### src/rtl/scs8hd_bufinv_seq.sv
// scs8hd_bufinv_seq: staggered thermometer sequencer for a segmented bufinv drive bank
// Each accepted level is approached one segment at a time so supply steps stay small.
module scs8hd_bufinv_seq #(
  parameter int NSEG     = 4,
  parameter int STEP_CYC = 4,
  parameter int LW       = 4
) (
  input  logic            CLK,
  input  logic            RESETB,
  input  logic            REQ,
  input  logic [LW-1:0]   LEVEL,
  output logic            ACK,
  output logic [NSEG-1:0] SEG_EN,
  output logic            BUSY,
  output logic            DONE
);
  localparam int CW = $clog2(NSEG + 1);
  typedef enum logic [1:0] {IDLE, STEP, FIN} state_t;
  state_t          state_q;
  logic [CW-1:0]   cur_q, tgt_q, cur_d, lvl_d;
  logic [7:0]      cnt_q;
  logic            first_q, ack_q, busy_q, done_q;
  logic [NSEG-1:0] seg_q;
  assign lvl_d = (LEVEL > LW'(NSEG)) ? CW'(NSEG) : LEVEL[CW-1:0];
  assign cur_d = (tgt_q > cur_q) ? cur_q + 1'b1 : cur_q - 1'b1;
  // first_q marks the edge that owes the ACK: the first step, or FIN for a no-op
  always_ff @(posedge CLK) begin
    if (!RESETB) begin
      state_q <= IDLE;
      cur_q   <= '0;
      tgt_q   <= '0;
      cnt_q   <= '0;
      first_q <= 1'b0;
      ack_q   <= 1'b0;
      busy_q  <= 1'b0;
      done_q  <= 1'b0;
      seg_q   <= '0;
    end else begin
      case (state_q)
        IDLE: begin
          ack_q  <= 1'b0;
          busy_q <= 1'b0;
          done_q <= 1'b0;
          if (REQ) begin
            tgt_q   <= lvl_d;
            first_q <= 1'b1;
            cnt_q   <= '0;
            state_q <= (lvl_d != cur_q) ? STEP : FIN;
          end
        end
        STEP: begin
          busy_q <= 1'b1;
          done_q <= 1'b0;
          if (cnt_q == 8'd0) begin
            cur_q   <= cur_d;
            seg_q   <= ~({NSEG{1'b1}} << cur_d);
            cnt_q   <= 8'(STEP_CYC - 1);
            ack_q   <= first_q;
            first_q <= 1'b0;
            if (cur_d == tgt_q) state_q <= FIN;
          end else begin
            cnt_q <= cnt_q - 8'd1;
            ack_q <= 1'b0;
          end
        end
        FIN: begin
          done_q  <= 1'b1;
          busy_q  <= 1'b0;
          ack_q   <= first_q;
          first_q <= 1'b0;
          state_q <= IDLE;
        end
        default: state_q <= IDLE;
      endcase
    end
  end
  assign ACK    = ack_q;
  assign SEG_EN = seg_q;
  assign BUSY   = busy_q;
  assign DONE   = done_q;
endmodule

### config.mk
export PLATFORM = asap7
export DESIGN_NAME = scs8hd_bufinv_seq
export DESIGN_NICKNAME = d
export VERILOG_FILES = /design/src/rtl/scs8hd_bufinv_seq.sv
export SDC_FILE = /design/constraint.sdc
export NUM_CORES = 1
export LEC_CHECK = 0
export CAP_MARGIN = 20
export CORE_UTILIZATION = 45
export CORNER = TC
export CTS_BUF_LIST = BUFx8_ASAP7_75t_R BUFx16f_ASAP7_75t_R
export DETAILED_ROUTE_END_ITERATION = 10
export DONT_BUFFER_PORTS = 1
export SLEW_MARGIN = 0
export SYNTH_ARGS = -nofsm -noshare
export SYNTH_HDL_FRONTEND = slang
export SYNTH_SLANG_ARGS = --single-unit
### constraint.sdc
# times in ps, capacitances in fF
create_clock -name CLK -period 850 [get_ports CLK]
set_input_delay 85 -clock CLK [delete_from_list [all_inputs] [get_ports CLK]]
set_output_delay 85 -clock CLK [all_outputs]
set_load 1 [all_outputs]
== After elaboration in Yosys (flattened, before gate mapping) ==
Index checks and enable logic that the tools add are counted.
Widths: inputs -> output; s select.
Operators by class
  $add $sub $neg: 3
  multiplexer cells: 17
  bitwise operators: 1
  reduce and logical (&&, ||, !) cells: 13
  magnitude comparators: 2
  shifts and indexed selects: 1
  equality and inequality tests: 7
Operators with widths (count)
  $mux 8: 2
  $pmux 8 s2: 1
  $logic_not 8->1: 1
  $mux 2: 4
  $sub 8x1->8 const B: 1
  $mux 3: 2
  $ne 2x2->1 const B: 3
  $pmux 1 s3: 2
  $reduce_and 2->1: 3
  $reduce_and 3->1: 2
  $reduce_bool 2->1: 3
  $gt 4x3->1 const B: 1
  $not 4->4: 1
  $pmux 1 s2: 2
  $pmux 2 s2: 1
  $reduce_or 2->1: 2
  $shl 4x3->4 const A: 1
  $add 3x1->3 const B: 1
  $eq 3x3->1: 1
  $gt 3x3->1: 1
  $mux 1: 3
  $ne 3x3->1: 1
  $reduce_bool 3->1: 1
  $sub 3x1->3 const B: 1
  other kinds (3): 3
Storage, ports and cells
  register bits: 24
  output and inout bits: 7

== Depth between registers and ports, before layout ==
Gate-level depths: netlist (run 1).
  word-level depth: 6
  mapped depth: 10
  gate-level depth less buffers: 10

== Least setup slack after synthesis (run 1) ==
OpenSTA, ideal clock, no wires.
  path kind: register -> register
  start: register cur_q[0]
  end: register state_q[0]
  cell stages (with the launch flop): 10
  path slack: 440.4 ps
  arrival: 404.5 ps
  clock period less this slack: 409.6 ps
  required time: 844.9 ps
  library setup time: 5.1 ps
  path buffers: 0
  cells stage by stage: DFFHQNx1 -> OA211x2 -> OR2x2 -> MAJx2 -> FAx1 -> XNOR2x2 -> AO21x1 -> OR5x1 -> AO221x1 -> AND4x2
Between the ends
  word-level cells in the longest chain between the ends: 5
  elaborated cells on any way between the ends: 11
  those cells by class: 2 x add/sub; 1 x order compare; 3 x eq/ne; 4 x mux; 1 x reduce/logical
RTL lines
  start, declared: RTL line 20  | logic [CW-1:0] cur_q, tgt_q, cur_d, lvl_d;
  start signal, assigned: RTL line 55  | cur_q <= cur_d;
  $sub 3x1->3 (tied with other cells): RTL line 25  | assign cur_d = (tgt_q > cur_q) ? cur_q + 1'b1 : cur_q - 1'b1;
  $mux 3 *: RTL line 25
  net cur_d[1]: RTL line 20
  $eq 3x3->1 *: RTL line 60  | if (cur_d == tgt_q) state_q <= FIN;
  $ne 2x2->1 (no source line) *
  $reduce_and 3->1 (no source line) *
  end signal, assigned: RTL line 48  | state_q <= (lvl_d != cur_q) ? STEP : FIN;
  end, declared: RTL line 19  | state_t state_q;
Mark *: on every way through the listed nets, which the timed path passes. The rest lies on a longest branch. The select of a mux whose other input is x is not followed.
A chain may end at the register's enable or synchronous reset.

== Worst setup path in the final report (run 1) ==
Ends and elaborated chain as after synthesis.

==> metrics.csv, run 1 <==
stage;metric;value;unit
status;outcome;complete, no violations;
sta;hold_slack;41.1;ps
clocking;cts_made_buffers;3;
min_path;min_path_type;input pin to flop;
logic_synthesis;postSynthNetCount;162;
floorplan;die-area;74.4;µm²
clocking;root_buffer;BUFx8;
critical_path;critPathKind;flop to flop;
placement;place_hpwl;244;µm
critical_path;rr_worst_depth;9;
critical_path;cp_slowest_stage_delay;80;ps
critical_path;crit_buf_inv;0;
route;ant_nets;0;
sta;tns;0;ps
grt;grt_use_total;0.0546;
logic_synthesis;synthArstFlopShare;0;
finish;drive_above_1_share;0.336;
logic_synthesis;syn_avg_cell_area;0.128;µm²
critical_path;cp_slowest_cell;DFFHQNx1;
floorplan;ioPinCount;14;
logic_synthesis;ys.flop_type;DFFHQNx1;
logic_synthesis;yosysUniqueCellTypes;33;
logic_synthesis;ys_top_cells_by_area;DFFHQNx1, OA21x2, OA211x2;
finish;n_antenna_cell;0;
clocking;clockBufferDepth;2;
floorplan;std_cell_rows;24;
sta;setup_viol;0;
route;wl_m2;132;µm
critical_path;end_kind;flop;
finish;finalInstanceArea;21.4;µm²
logic_synthesis;yosysTopAreaCell;DFFHQNx1;
clocking;cts_setup_buffers;0;
sta;slew_headroom;0.654;
clocking;cts_hold_buf;0;
clocking;cts_tree;done;
power;irDropWorstVdd;0.00144;V
finish;area_delta_synth_final;8.12;%
floorplan;start_util;0.463;
route;drc_errors;0;
placement;place_area;20.5;µm²
clocking;htreeDepth;1;
sta;fin_ws;424;ps
route;wl;318;µm
route;vias;1275;
critical_path;crit_chain;OA211x2, OR2x2, MAJx2, FAx1, XNOR2x2, AO21x1, OR5x1, AO221x1, AND4x2;
clocking;cts_sinks;23;
critical_path;critPathMaxFanout;6;
route;wl_per_cell;1.59;µm
critical_path;critical_path.top_delay_family;compound AO/OA/AOI/OAI gates;
placement;dp_worst_setup_slack;426;ps
critical_path;arrival;469;ps
placement;portBuffers;0;
route;drtIter0Drc;38;
logic_synthesis;synth_top_cell_area_share;0.339;
floorplan;die_w;8.63;µm
sta;slew_viol_final;0;
critical_path;cp-start-kind;flop;
power;power_density;6230;mW/mm²
logic_synthesis;yosys_register_bits;23;
route;routed_via_density;6.38;
critical_path;cp.required;893;ps
placement;globalplace.congestion;0.495;
grt;grt_pass1_vias;1206;
sta;worstMarginPinSlew;111;ps
logic_synthesis;synth_common_cells;DFFHQNx1, INVx1, NAND2x1, OA21x2, AND2x2;
min_path;hold_depth;1;
route;route.m4.wl;33;µm
route;firstDrtPassIters;3;
clocking;cts.repair.resized;0;
sta;min_period;426;ps
clocking;clkTransAtPathRegs;18;ps
logic_synthesis;seq_area_frac_synth;0.339;
floorplan;fp.dieH;8.63;µm
sta;skew;2.18;ps
sta;finalHoldViolCount;0;
clocking;clk_latency;46;ps
floorplan;coreArea;42.7;µm²
logic_synthesis;yosysMostFrequentCell;DFFHQNx1;
sta;max_freq;2350;MHz
power;leakage;18.7;nW
sta;fin_crit_sh;0.501;
grt;grt_max_degree;19;
sta;rsz0062_at_grt;false;
grt;grt_pass1_wl;536;µm
logic_synthesis;syn_area;19.8;µm²
route;wl_m3;145;µm
run;maxCapViolations;0;
logic_synthesis;netlist_instances;154;
critical_path;cp_num_cells;9;
logic_synthesis;yosys_warnings;1;
grt;gr-total-overflow;0;
finish;nets;161;
[cells by family after synthesis]
kind of cell / after synthesis / share of synthesized area
AOI/OAI and AO/OA: 40 / 0.224
xor gates and xnor gates: 9 / 0.0760
adders and majority gates: 2 / 0.0170
buffers and inverters: 26 / 0.0856
DFF: 23 / 0.339
and+or+nand+nor: 54 / 0.258
[per-layer routing]
metal,track usage,up-vias,part of all wire
M1,-,513,-
M2,0.127,683,0.42
M3,0.101,71,0.46
M4,0.0229,8,0.10
M5,0.0154,0,0.025
M6,0,0,0
M7,0,-,0
[power by group]
part           internal, mW  switching (mW)  total, mW
Sequential           0.0422         0.00756     0.0498
Clock                0.0200          0.0112     0.0312
Combinational        0.0280          0.0240     0.0520
[sequential cells by signal, indices dropped and copies added, names as in the netlist]
name     flops
cnt_q        8
SEG_EN       3
cur_q        3
tgt_q        3
state_q      2
ACK          1
BUSY         1
DONE         1
first_q      1
[cell type report]
type / count / area (µm²)
sequential: 23 / 6.71
clock buffer: 4 / 0.846
multi-input combinational: 105 / 11.4
inverter: 20 / 1.05
fill: 221 / 21.3
tap: 48 / 1.40
[per-stage QoR]
step                      instances  utilization  total power, mW
after floorplan                 154            -            0.101
after global placement          196        0.481            0.103
after detailed placement        196        0.481            0.103
after CTS                       200        0.500            0.134
after global routing            200        0.500            0.138
final                           200        0.500            0.133
[layout by cell type, fill, tap and decap left out, types with 2 or more instances in the layout]
cell      instances
AO21x1            8
OA21x2           11
AND2x4            2
BUFx8             3
XNOR2x2           5
INVx2             2
NOR2x1            6
DFFHQNx1         23
OR2x2             2
OR5x1             2
NAND2x1          11
AND3x1            9
INVx1            17
AOI21x1           5
OA211x2           9
AO221x1           2
AND3x2            2
AND2x2           10
OAI21x1           3
XNOR2x1           4
OR3x1             5
[final timing paths]
path                      to  slack [ps]      from
hold reg to reg          ACK          71   first_q
setup reg to reg  state_q[0]         424  cur_q[0]
setup / recovery  state_q[0]         424  cur_q[0]
hold / removal      cnt_q[1]          41    RESETB
[worst reg2reg max path, delay by kind of cell (launching register included)]
family | cells | stage delay (ps)
adder cells (fa/ha/maj) | 2 | 100
AND/OR/NAND/NOR | 3 | 93
XOR/XNOR | 1 | 34
flip-flops | 1 | 80
AO/OA/AOI/OAI | 3 | 117
Note: power is estimated with default switching activity, not from simulation.
==> run 2, diff against run 1 <==
clock period = 380 ps   (was 850 ps; I/O delays follow)
==> run 2 against run 1 <==
  * Cell count increased by 7.5%
  * Combinational power increased to 2.6 times the previous value
  * Via count increased by 2.1%
  * Largest power group unchanged
  * Highest routed layer unchanged
==> metrics.csv, run 2 (synthesis gave the netlist of run 1 again) <==
stage;metric;value;unit;change
route;drtIter0Drc;22;;was 38
power;p_int;192;µW;was 90.2 µW
run;maxCapViolations;0;;unchanged
sta;rsz0062_at_grt;true;;was false
sta;finalHoldViolCount;0;;unchanged
sta;worstMarginPinSlew;87.3;ps;was 111 ps
clocking;clk_latency;45;ps;was 46 ps
finish;drive_above_1_share;0.395;;was 0.336
sta;max_freq;2650;MHz;was 2350 MHz
min_path;hold_path_end;cnt_q[0];;was cnt_q[1]
route;vias;1302;;was 1275
power;leakage;20.9;nW;was 18.7 nW
critical_path;timing.rr.end;state_q[0];;unchanged
critical_path;rr_worst_depth;10;;was 9
finish;postLayoutCoreUtil;0.525;;was 0.500
sta;setup_viol;0;;unchanged
finish;n_antenna_cell;0;;unchanged
power;p_switching;95.6;µW;was 42.8 µW
grt;gr-total-overflow;0;;unchanged
clocking;cts_made_buffers;3;;unchanged
power;p_comb_frac;0.464;;was 0.391
critical_path;end_kind;flop;;unchanged
min_path;min_from;RESETB;;unchanged
sta;slew_headroom;0.727;;was 0.654
power;seq_power_share;0.363;;was 0.374
placement;portBuffers;0;;unchanged
finish;finalInstanceArea;22.4;µm²;was 21.4 µm²
route;routed_via_density;6.06;;was 6.38
clocking;clockBufferDepth;2;;unchanged
grt;grt_max_degree;13;;was 19
grt;grt_pass1_vias;1291;;was 1206
critical_path;arrival;419;ps;was 469 ps
clocking;clkTransAtPathRegs;17;ps;was 18 ps
placement;globalplace.congestion;0.492;;was 0.495
finish;post_layout_nonfiller_instances;215;;was 200
floorplan;coreArea;42.7;µm²;unchanged
sta;min_period;377;ps;was 426 ps
sta;slew_viol_final;0;;unchanged
clocking;cts_tree;done;;unchanged
sta;fin_ws;2.74;ps;was 424 ps
placement;dp_worst_setup_slack;-5.93;ps;was 426 ps
floorplan;die-area;74.4;µm²;unchanged
floorplan;std_cell_rows;24;;unchanged
finish;final_common_cell;DFFHQNx1;;unchanged
critical_path;cp.required;422;ps;was 893 ps
critical_path;cp-start-kind;flop;;unchanged
route;wl;335;µm;was 318 µm
finish;nets;176;;was 161
critical_path;rrSetupSlack;3;ps;was 424 ps
grt;grt_use_total;0.0593;;was 0.0546
floorplan;ioPinCount;14;;unchanged
sta;skew;1.98;ps;was 2.18 ps
floorplan;fp.dieH;8.63;µm;unchanged
clocking;htreeDepth;1;;unchanged
power;irDropWorstVdd;0.00276;V;was 0.00144 V
floorplan;start_util;0.463;;unchanged
placement;place_hpwl;260;µm;was 244 µm
finish;largest_reg_flops;8;;unchanged
floorplan;die_w;8.63;µm;unchanged
status;outcome;complete, no violations;;unchanged
clocking;cts_sinks;23;;unchanged
finish;area_delta_synth_final;13.4;%;was 8.12%
route;firstDrtPassIters;3;;unchanged
finish;layout_common_cells;DFFHQNx1, INVx1, BUFx3, NAND2x1, OA21x2;;was DFFHQNx1, INVx1, NAND2x1, OA21x2, AND2x2
power;power_density;12900;mW/mm²;was 6230 mW/mm²
finish;n_fill_cell;237;;was 221
critical_path;rr_startpoint;tgt_q[0];;was cur_q[0]
power;p_sw_frac;0.332;;was 0.321
placement;dp_cells;208;;was 196
critical_path;critPathKind;flop to flop;;unchanged
clocking;root_buffer;BUFx8;;unchanged
grt;grt_pass1_wl;584;µm;was 536 µm
route;ant_nets;0;;unchanged
sta;fin_crit_sh;0.993;;was 0.501
power;p_clk_frac;0.173;;was 0.235
critical_path;critPathMaxFanout;2;;was 6
placement;place_area;21.6;µm²;was 20.5 µm²
min_path;min_path_type;input pin to flop;;unchanged
min_path;hold_depth;2;;was 1
finish;regMostFlops;cnt_q;;unchanged
route;wl_per_cell;1.56;µm;was 1.59 µm
route;drc_errors;0;;unchanged
==> run 2: repair_timing <==
| item | 4_1_cts | 5_1_grt |
|---|---|---|
| resized for setup | 0 | 0 |
| pin swaps | 6 | 2 |
| hold buffers | 1 | 0 |
| setup endpoints to repair | 1 | 2 |
| hold endpoints to repair | 7 | 0 |
| setup buffers | 2 | 0 |
==> run 2: worst max-delay path by stage <==
stage	startpoint	end	slack, ps	cells past startpoint
2_1_floorplan	cur_q[0]	state_q[0]	-24	9
3_3_place_gp	tgt_q[0]	state_q[0]	1	10
3_5_place_dp	tgt_q[0]	state_q[0]	-6	10
4_1_cts	tgt_q[0]	state_q[0]	3	10
5_1_grt	tgt_q[0]	state_q[0]	-8	10
6_report	tgt_q[0]	state_q[0]	3	10
==> run 2: routing by layer <==
metal  vias up  global-route usage  wire length, µm
M3          53               0.109              151
M1         541                   -                -
M5           0              0.0125                7
M7           -                   0                0
M2         700               0.145              145
M6           0                   0                0
M4           8              0.0212               31
==> run 2: power groups by stage <==
stage | Sequential [mW] | Combinational [mW] | Clock, mW
2_1_floorplan | 0.109 | 0.117 | 0
6_report | 0.104 | 0.134 | 0.0498
3_3_place_gp | 0.107 | 0.130 | 0
5_1_grt | 0.106 | 0.141 | 0.0526
3_5_place_dp | 0.107 | 0.131 | 0
4_1_cts | 0.104 | 0.134 | 0.0506
==> run 2: per-stage QoR <==
| step | hold WS, ps | power [mW] | TNS (ps) |
|---|---|---|---|
| after global routing | 6.44 | 0.299 | -7.62 |
| after global placement | 43.2 | 0.237 | 0 |
| after CTS | 7.27 | 0.289 | 0 |
| after floorplan | 46.0 | 0.226 | -23.9 |
| after detailed placement | 43.5 | 0.239 | -5.93 |
| final | 6.39 | 0.288 | 0 |
==> run 2: area by class of cell <==
| cell class | count | area (µm²) | area share |
|---|---|---|---|
| clock inverters | 1 | 0.0437 | 0.00195 |
| multi-input cells | 105 | 11.4 | 0.507 |
| well taps | 48 | 1.40 | 0.0625 |
| inverters | 20 | 1.05 | 0.0469 |
| clock buffers | 3 | 0.525 | 0.0234 |
| flip-flops and latches | 23 | 6.72 | 0.300 |
| repair buffers | 15 | 1.30 | 0.0579 |
==> run 2: critical path, cell delays in order, from the launching register on <==
cell	delay, ps
DFFHQNx1	58
INVx2	10
OA211x2	37
OR2x2	25
MAJx2	30
FAx1	64
XNOR2x2	35
AO21x1	25
OR5x1	41
AO221x1	30
AND4x2	19
==> run 3, diff against run 2 <==
ABC_AREA = 1   (was not set)
CELL_PAD_IN_SITES_DETAIL_PLACEMENT = 2   (was not set)
CELL_PAD_IN_SITES_GLOBAL_PLACEMENT = 2   (was not set)
CORE_UTILIZATION = 37   (was 45)
PLACE_DENSITY_LB_ADDON = 0.1   (was not set)
==> run 3 against run 2 <==
  * Highest routed layer unchanged
  * Clock power rose by 3%
  * Routed wire length rose by 16%
  * Clock skew fell by 0.20 ps
  * Critical path type unchanged
  * Global-route usage fell by 0.13 points
  * Non-clock buffer count fell by 7
  * Largest power group unchanged
==> metrics.csv, run 3 <==
stage;metric;value;unit;change
run;maxCapViolations;0;;unchanged
logic_synthesis;yosysMostFrequentCell;DFFHQNx1;;unchanged
critical_path;arrival;384;ps;was 419 ps
route;ant_nets;0;;unchanged
finish;regMostFlops;cnt_q;;unchanged
route;vias;1296;;was 1302
power;leakage;19.2;nW;was 20.9 nW
route;top_layer_used;M5;;unchanged
finish;n_fill_cell;349;;was 237
clocking;cts_sinks;23;;unchanged
min_path;min_from;RESETB;;unchanged
grt;gr-total-overflow;0;;unchanged
route;drc_errors;0;;unchanged
sta;rsz0062_at_grt;false;;was true
route;wl;390;µm;was 335 µm
critical_path;end_kind;flop;;unchanged
grt;grt_use_total;0.0580;;was 0.0593
clocking;cts_setup_buffers;0;;was 2
critical_path;rr_worst_depth;9;;was 10
sta;finalHoldViolCount;0;;unchanged
logic_synthesis;yosysUniqueCellTypes;30;;was 33
grt;grt_pass1_wl;658;µm;was 584 µm
route;route.m4.wl;20;µm;was 31 µm
status;outcome;complete, no violations;;unchanged
clocking;clk_latency;46;ps;was 45 ps
finish;nets;181;;was 176
floorplan;die-area;90.9;µm²;was 74.4 µm²
sta;max_freq;2880;MHz;was 2650 MHz
logic_synthesis;yosysTopAreaCell;DFFHQNx1;;unchanged
critical_path;cp.required;416;ps;was 422 ps
critical_path;critPathMaxFanout;6;;was 2
floorplan;ioPinCount;14;;unchanged
sta;skew;1.79;ps;was 1.98 ps
sta;fin_ws;32.4;ps;was 2.74 ps
critical_path;cp-start-kind;flop;;unchanged
logic_synthesis;postSynthNetCount;175;;was 162
route;wl_m3;179;µm;was 151 µm
critical_path;worstSetupStartpoint;tgt_q[2];;was tgt_q[0]
logic_synthesis;syn_area;21.0;µm²;was 19.8 µm²
logic_synthesis;synthArstFlopShare;0;;unchanged
route;firstDrtPassIters;2;;was 3
logic_synthesis;synth_top_cell_area_share;0.319;;was 0.339
floorplan;coreArea;54.7;µm²;was 42.7 µm²
sta;setup_viol;0;;unchanged
logic_synthesis;seq_area_frac_synth;0.319;;was 0.339
clocking;root_buffer;BUFx8;;unchanged
sta;min_period;348;ps;was 377 ps
placement;place_hpwl;305;µm;was 260 µm
power;irDropWorstVdd;0.00303;V;was 0.00276 V
floorplan;std_cell_rows;27;;was 24
sta;slew_headroom;0.642;;was 0.727
sta;slew_viol_final;0;;unchanged
logic_synthesis;yosys_warnings;1;;unchanged
critical_path;endpoint;state_q[1];;was state_q[0]
grt;grt_max_degree;13;;unchanged
logic_synthesis;ys.flop_type;DFFHQNx1;;unchanged
critical_path;timing.rr.end;state_q[1];;was state_q[0]
sta;fin_crit_sh;0.915;;was 0.993
floorplan;fp.dieH;9.53;µm;was 8.63 µm
placement;portBuffers;0;;unchanged
critical_path;critPathKind;flop to flop;;unchanged
logic_synthesis;yosys_register_bits;23;;unchanged
logic_synthesis;synth_common_cells;DFFHQNx1, INVx1, NAND2x1;;was DFFHQNx1, INVx1, NAND2x1, OA21x2, AND2x2
floorplan;die_w;9.53;µm;was 8.63 µm
route;routed_via_density;5.73;;was 6.06
clocking;clockBufferDepth;2;;unchanged
finish;drive_above_1_share;0.279;;was 0.395
critical_path;rrSetupSlack;32;ps;was 3 ps
grt;grt_pass1_vias;1408;;was 1291
min_path;min_path_type;input pin to flop;;unchanged
critical_path;rr_startpoint;tgt_q[2];;was tgt_q[0]
floorplan;start_util;0.384;;was 0.463
placement;dp_worst_setup_slack;33.1;ps;was -5.93 ps
clocking;cts_tree;done;;unchanged
route;wl_per_cell;1.73;µm;was 1.56 µm
finish;area_delta_synth_final;7.85;%;was 13.4%
finish;largest_reg_flops;8;;unchanged
clocking;clkTransAtPathRegs;17;ps;about the same
finish;layout_common_cells;DFFHQNx1, INVx1, NAND2x1, AOI21x1, NOR2x1;;was DFFHQNx1, INVx1, BUFx3, NAND2x1, OA21x2
route;wl_m2;182;µm;was 145 µm
logic_synthesis;netlist_instances;167;;was 154
clocking;cts_made_buffers;3;;unchanged
logic_synthesis;ys_top_cells_by_area;DFFHQNx1, NAND2x1, AOI21x1;;was DFFHQNx1, OA21x2, OA211x2
sta;worstMarginPinSlew;114;ps;was 87.3 ps
clocking;cts.repair.resized;0;;unchanged
clocking;htreeDepth;1;;unchanged
placement;globalplace.congestion;0.516;;was 0.492
logic_synthesis;syn_avg_cell_area;0.126;µm²;was 0.128 µm²
route;drtIter0Drc;11;;was 22
power;power_density;21700;mW/mm²;was 12900 mW/mm²
finish;n_antenna_cell;0;;unchanged
sta;tns;0;ps;unchanged
==> run 3: changes by cell type after synthesis, moves of 5 or more <==
cell,change
OA211x2,-6
INVx1,+5
NOR2x1,+6
AOI21x1,+10
XOR2x2,+5
NAND2x1,+9
==> run 3: per-layer routing <==
metal / up-vias / global-route usage
M7: - / 0
M3: 29 / 0.114
M5: 0 / 0.0130
M6: 0 / 0
M1: 539 / -
M4: 9 / 0.0188
M2: 719 / 0.135
==> run 3: metrics by stage <==
stage	util	hold slack [ps]	instance area [µm²]	std cells	power, mW
5_1_grt	0.414	4.80	22.6	226	0.515
6_report	0.414	5.61	22.6	226	0.492
3_5_place_dp	0.399	42.8	21.9	219	0.445
3_3_place_gp	0.399	42.1	21.9	219	0.440
2_1_floorplan	-	48.4	21.0	167	0.426
4_1_cts	0.414	5.51	22.6	226	0.497
==> run 3: cells by family after synthesis <==
logic type               Yosys count  share of synthesized area
AO/OA/AOI/OAI                     41                      0.216
XOR/XNOR                           7                     0.0535
adder cells (fa/ha/maj)            1                    0.00972
buffers and inverters             34                      0.124
flip-flops                        23                      0.319
AND/OR/NAND/NOR                   61                      0.277
==> run 3: layout make-up <==
class / count / area, µm² / share of cell area
Clock inverter: 1 / 0.0437 / 0.00193
Multi-Input combinational cell: 110 / 11.7 / 0.516
Sequential cell: 23 / 6.71 / 0.296
Timing Repair Buffer: 8 / 0.656 / 0.0290
Inverter: 27 / 1.46 / 0.0644
Clock buffer: 3 / 0.525 / 0.0232
Tap cell: 54 / 1.57 / 0.0695
==> run 3: worst max-delay path: stages (launching register included) <==
cell	delay, ps
DFFHQNx1	86
NAND2x2	27
NAND2x1	14
OAI21x1	26
FAx1	67
XNOR2x2	45
AOI21x1	15
OAI21x1	13
OAI21x1	20
AND2x4	22
==> run 3: what timing repair did <==
item,CTS,global route
setup endpoints to repair,0,0
hold buffers,3,0
hold endpoints to repair,5,0
==> run 3: how the worst min path moves through the flow <==
stage / endpoint / cells past startpoint
global placement: cnt_q[1] / 1
floorplan: tgt_q[0] / 1
global route: SEG_EN[0] / 2
CTS: SEG_EN[0] / 2
detailed placement: cnt_q[1] / 1
finish: SEG_EN[0] / 2
==> run 3: power by group <==
part,internal (mW),leakage [nW],switching [mW]
Sequential,0.117,5.13,0.0270
Clock,0.0275,0.742,0.0240
Combinational,0.133,13.3,0.165
